===== src/rtl/cpu_pkg.sv =====
// Shared types and constants for the 6502 branch sequencer.
package cpu_pkg;

    typedef enum logic [1:0] {
        IDLE  = 2'd0,
        FETCH = 2'd1,
        EVAL  = 2'd2,
        FIX   = 2'd3
    } state_t;

    localparam int FLAG_N = 7;
    localparam int FLAG_V = 6;
    localparam int FLAG_Z = 1;
    localparam int FLAG_C = 0;

    // cond_sel is opcode[7:6] of the branch instruction
    typedef enum logic [1:0] {
        COND_N = 2'b00,
        COND_V = 2'b01,
        COND_C = 2'b10,
        COND_Z = 2'b11
    } cond_sel_t;

endpackage


===== src/rtl/branch_cond.sv =====
// Branch condition: pick one status flag and compare it with the required value.
module branch_cond
    import cpu_pkg::*;
(
    input  logic [1:0] i_cond_sel,
    input  logic       i_cond_val,
    input  logic [7:0] i_p_flags,
    output logic       o_taken
);

    logic w_flag;

    always_comb begin
        w_flag = 1'b0;
        case (cond_sel_t'(i_cond_sel))
            COND_N:  w_flag = i_p_flags[FLAG_N];
            COND_V:  w_flag = i_p_flags[FLAG_V];
            COND_C:  w_flag = i_p_flags[FLAG_C];
            COND_Z:  w_flag = i_p_flags[FLAG_Z];
            default: w_flag = 1'b0;
        endcase
        o_taken = (w_flag == i_cond_val);
    end

endmodule


===== src/rtl/branch_ctrl.sv =====
// 6502 relative-branch sequencer driving the PC register's load/increment controls.
//   state | meaning
//   IDLE  | waiting for start; condition latched on start
//   FETCH | waiting for the offset operand; l_inc when it arrives
//   EVAL  | PC is next-instruction address; load PCL with PCL+offset if taken
//   FIX   | page crossing repair: h_inc forward, PCH-1 backward
module branch_ctrl
    import cpu_pkg::*;
(
    input  logic       clk,
    input  logic       rst_n,
    input  logic       start,
    input  logic [1:0] cond_sel,
    input  logic       cond_val,
    input  logic [7:0] p_flags,
    input  logic [7:0] offset_in,
    input  logic       offset_valid,
    input  logic [7:0] pcl_cur,
    input  logic [7:0] pch_cur,
    output logic [7:0] pcl_new,
    output logic [7:0] pch_new,
    output logic       load_pc_l,
    output logic       load_pc_h,
    output logic       l_inc,
    output logic       h_inc,
    output logic       busy,
    output logic       done,
    output logic       taken,
    output logic       page_cross
);

    state_t     r_state;
    state_t     w_state_nxt;
    logic       r_cond;
    logic [7:0] r_offset;
    logic       r_bwd;
    logic       r_done;
    logic       r_page;

    logic       w_cond;
    logic [8:0] w_sum9;
    logic       w_fwd_cross;
    logic       w_bwd_cross;
    logic       w_l_inc, w_load_l, w_load_h, w_h_inc;
    logic [7:0] w_pcl, w_pch;
    logic       w_busy, w_done_nt, w_done_set, w_page_set;

    branch_cond u_cond (
        .i_cond_sel (cond_sel),
        .i_cond_val (cond_val),
        .i_p_flags  (p_flags),
        .o_taken    (w_cond)
    );

    assign w_sum9      = {1'b0, pcl_cur} + {1'b0, r_offset};
    assign w_fwd_cross = ~r_offset[7] &  w_sum9[8];
    assign w_bwd_cross =  r_offset[7] & ~w_sum9[8];

    always_ff @(posedge clk) begin
        if (!rst_n) begin
            r_state  <= IDLE;
            r_cond   <= 1'b0;
            r_offset <= 8'h00;
            r_bwd    <= 1'b0;
            r_done   <= 1'b0;
            r_page   <= 1'b0;
        end else begin
            r_state <= w_state_nxt;
            r_done  <= w_done_set;
            r_page  <= w_page_set;
            if (r_state == IDLE && start)
                r_cond <= w_cond;
            if (r_state == FETCH && offset_valid)
                r_offset <= offset_in;
            if (r_state == EVAL)
                r_bwd <= w_bwd_cross;
        end
    end

    always_comb begin
        w_state_nxt = r_state;
        w_l_inc     = 1'b0;
        w_load_l    = 1'b0;
        w_load_h    = 1'b0;
        w_h_inc     = 1'b0;
        w_pcl       = 8'h00;
        w_pch       = 8'h00;
        w_busy      = 1'b1;
        w_done_nt   = 1'b0;
        w_done_set  = 1'b0;
        w_page_set  = 1'b0;
        case (r_state)
            IDLE: begin
                w_busy = 1'b0;
                if (start)
                    w_state_nxt = FETCH;
            end
            FETCH: begin
                if (offset_valid) begin
                    w_l_inc     = 1'b1;
                    w_state_nxt = EVAL;
                end
            end
            EVAL: begin
                if (!r_cond) begin
                    w_done_nt   = 1'b1;
                    w_state_nxt = IDLE;
                end else begin
                    w_load_l = 1'b1;
                    w_pcl    = w_sum9[7:0];
                    if (w_fwd_cross || w_bwd_cross) begin
                        w_state_nxt = FIX;
                    end else begin
                        w_done_set  = 1'b1;
                        w_state_nxt = IDLE;
                    end
                end
            end
            FIX: begin
                if (r_bwd) begin
                    w_load_h = 1'b1;
                    w_pch    = pch_cur - 8'd1;
                end else begin
                    w_h_inc = 1'b1;
                end
                w_done_set  = 1'b1;
                w_page_set  = 1'b1;
                w_state_nxt = IDLE;
            end
            default: w_state_nxt = IDLE;
        endcase
    end

    // Outputs are forced low while reset is held so an abandoned branch never touches the PC.
    assign l_inc      = rst_n & w_l_inc;
    assign load_pc_l  = rst_n & w_load_l;
    assign load_pc_h  = rst_n & w_load_h;
    assign h_inc      = rst_n & w_h_inc;
    assign pcl_new    = rst_n ? w_pcl : 8'h00;
    assign pch_new    = rst_n ? w_pch : 8'h00;
    assign busy       = rst_n & w_busy;
    assign done       = rst_n & (w_done_nt | r_done);
    assign taken      = rst_n & r_done;
    assign page_cross = rst_n & r_page;

endmodule


===== config.mk =====
export PLATFORM = ihp-sg13g2
export DESIGN_NAME = branch_ctrl
export DESIGN_NICKNAME = d
export VERILOG_FILES = /design/src/rtl/cpu_pkg.sv /design/src/rtl/branch_cond.sv /design/src/rtl/branch_ctrl.sv
export SDC_FILE = /design/constraint.sdc
export NUM_CORES = 1
export LEC_CHECK = 0
export BUFFER_PORTS_ARGS = -buffer_cell sg13g2_buf_2
export CAP_MARGIN = 25
export CORE_ASPECT_RATIO = 1.1
export CORE_MARGIN = 20
export CORE_UTILIZATION = 54
export CTS_BUF_LIST = sg13g2_buf_8 sg13g2_buf_16
export CTS_CLUSTER_SIZE = 5
export DETAILED_ROUTE_END_ITERATION = 8
export PLACE_DENSITY = 0.91
export SYNTH_ARGS = -nofsm -noshare
export SYNTH_HDL_FRONTEND = slang
export SYNTH_SLANG_ARGS = --single-unit

===== constraint.sdc =====
create_clock -name clk -period 2.96 [get_ports clk]
set_input_delay 0.148 -clock clk [delete_from_list [all_inputs] [get_ports clk]]
set_output_delay 0.148 -clock clk [all_outputs]
set_load 0.02 [all_outputs]

==> results.txt <==
Outcome: completed
Pint: 0.3763 mW
Share of layout cells above drive strength 1: 0.2706
CP arrival: 1.38 ns
Syn Area/Cell: 13.20 um^2
Port Buf Inserts: 58
Final Non-Filler Cells: 255
Total negative slack: 0 ns
Tcrit/Tclk final: 0.5145
Pin count of the biggest net entering global routing: 9
Clock Path Buffers: 2
Clock-pin slew on the worst setup and hold paths: 0.03 ns
Die Wd: 103.4 um
Crit path kind: register to primary output
Max-slew violations: 0
MaxCap Viol Count: 0
Total GRT Usage: 0.06383
Core area: 0.004041 mm^2
Clk root buf: buf_8
R2R setup slack: 1.72 ns
Cts repair resizes: 0
Crit path largest cell delay: 0.25 ns
VDD IR max: 0.002277 V
R2r startpoint: r_offset[1]
Mapped Area: 0.002390 mm^2
R2r endpoint: r_done
H-tree depth: 1
Final Skew: 0.0006308 ns
Num Clock Sinks: 14
Leak: 75.32 nW
Pre-CTS setup slack: 1.586 ns
Setup ws final: 1.437 ns
Cells after Synth: 181
Register area share after synthesis: 0.2870
Final hold violation count: 0
CP Launch Type: register
Worst r2r path cells: 6
Commonest non-fill, non-tap cell in the layout: buf_2
DIE AREA: 0.01135 mm^2
Comb pwr share: 0.156
N_diodes: 0
First-pass GRT wire length: 7992 um
Row Count: 17
Worst skew pair latency: 0.13 ns
Drt first-iter violations: 31
Synth warnings: 1
Post CTS Setup Buffer Count: 0
Routed Antenna Nets: 0
Hold Path Stages: 4
Final #Nets: 296
Sequential Power Share: 0.583
Initial antenna violation count: 0
Hold Startpoint: offset_in[2]
Cell variety after synth: 32
Most frequent cells in the layout: 58 x buf_2, 29 x nor2_1, 14 x o21ai_1, 14 x dfrbpq_1, 14 x tiehi
Synthesized flop and latch total: 14
Hold Path Class: input port to register
Fillers: 205
Post-Route WL: 5289 um
CTS tree: done
I/O Pins: 63
Initial Util: 0.5914
Max Clock Freq: 656.6 MHz
Minimum clock period: 1.523 ns
Critical path required time: 2.81 ns
Register area: 685.8 um^2
Via count: 1343
Setup crit end kind: primary output
Critical Path Most Common Cell: a21oi_2
Clock power share: 0.261
Pins over their fanout limit: 0
Synthesis-to-finish area growth: 28.47%
Switching Fraction: 0.1871
Via density: 5.267
Worst slew pin tran: 0.3026 ns
Drt wl/cell: 20.74 um
TritonCTS Buffers: 3
DP Wirelength: 4390 um
Tap Cells: 0
CP max-delay cell: dfrbpq_1
Vias in the first global route: 1290
Fin util: 0.7598
Total grt overflow: 0
Setup-failing EPs final: 0
1st-pass router iterations: 4
RSZ-0062 raised after global routing: false
Final Wtd Congestion: 0.5562
Min-Delay Endpoint: r_offset[2]
Die Ht: 109.8 um
Slew HR: 0.8793
Remaining DRCs: 0
Net Switching: 0.08662 mW
Worst-path maximum fanout: 8
Hold_buf cts: 0
Placed insts: 252
Worst-path cell chain: or2_2 > a21oi_2 > or4_1 > buf_1 > a21oi_2 > mux2_1 > buf_2
Power Density: 150.8 mW/mm^2
Area of the multi-input gates: 0.001604 mm^2
[sequential cells by signal (all words and copies together) (netlist names)]
name	cells
r_bwd	1
r_cond	1
r_done	1
r_offset	8
r_page	1
r_state	2
[area by class of cell]
cell class | instances | area share
inverter | 7 | 0.01241
tie | 14 | 0.03310
sequential | 14 | 0.2234
timing repair buffer | 64 | 0.1856
multi-input combinational | 153 | 0.5225
clock buffer | 3 | 0.02305
[per-layer routing]
layer | vias up | wire length (um) | GRT usage
Metal1 | 764 | - | -
Metal5 | - | 0 | 0
Metal4 | 0 | 93 | 0
Metal2 | 565 | 2790 | 0.1657
Metal3 | 14 | 2405 | 0.09809
[metrics by stage]
step | hold slack [ns] | power, mW | area, um^2
after global placement | 0.3009 | 0.3419 | 2999
after CTS | 0.2432 | 0.4655 | 3070
after floorplan | 0.2775 | 0.3154 | 2484
after global routing | 0.2545 | 0.4807 | 3070
final | 0.2481 | 0.4630 | 3070
after detailed placement | 0.3225 | 0.3436 | 2999
[power groups by stage]
stage | Combinational (mW) | Sequential (mW) | Clock, mW
after floorplan | 0.0447 | 0.271 | 0
after global placement | 0.0698 | 0.272 | 0
after detailed placement | 0.0712 | 0.272 | 0
after CTS | 0.0717 | 0.270 | 0.124
after global routing | 0.0790 | 0.270 | 0.131
final | 0.0722 | 0.270 | 0.121
[worst max path at each step]
stage | from | end | slack [ns] | depth (start not counted)
after floorplan | r_offset[1] | pcl_new[4] | 1.79 | 6
after global placement | r_offset[1] | pcl_new[7] | 1.61 | 7
after detailed placement | r_offset[1] | pcl_new[7] | 1.59 | 7
after CTS | r_offset[1] | pcl_new[7] | 1.43 | 7
after global routing | r_offset[1] | pcl_new[7] | 1.35 | 7
final | r_offset[1] | pcl_new[7] | 1.44 | 7
[kinds of logic after synthesis]
kind of cell / synth area share
AOI/OAI and AO/OA: 0.1321
DFF: 0.2870
other: 0.003037
xor gates and xnor gates: 0.08504
buffers and inverters: 0.03872
and+or+nand+nor: 0.3774
muxes: 0.07669
[synth_stat cells, drive strengths merged]
library cell / instances / area share
nor2: 29 / 0.088
and2: 14 / 0.054
dfrbpq: 14 / 0.29
o21ai: 14 / 0.053
a21oi: 12 / 0.052
nand2: 10 / 0.030
nand3: 9 / 0.034
nor2b: 9 / 0.034
xnor2: 9 / 0.055
mux2: 8 / 0.061
inv: 7 / 0.016
nand2b: 7 / 0.027
nor3: 7 / 0.033
buf: 6 / 0.023
nor4: 5 / 0.027
xor2: 5 / 0.030
a21o: 3 / 0.016
nand3b: 3 / 0.016
and4: 2 / 0.012
or4: 2 / 0.012
a221oi: 1 / 0.0061
a22oi: 1 / 0.0045
and3: 1 / 0.0053
mux4: 1 / 0.016
or2: 1 / 0.0046
tiehi: 1 / 0.0030
[worst max-delay path, delay by kind of cell, from the launching register on]
| kind | cells | cell delay (ns) |
|---|---|---|
| AO/OA/AOI/OAI | 2 | 0.19 |
| buffers and inverters | 2 | 0.25 |
| flip-flops | 1 | 0.25 |
| multiplexers | 1 | 0.18 |
| AND/OR/NAND/NOR | 2 | 0.37 |
(Power assumes the default switching activity.)
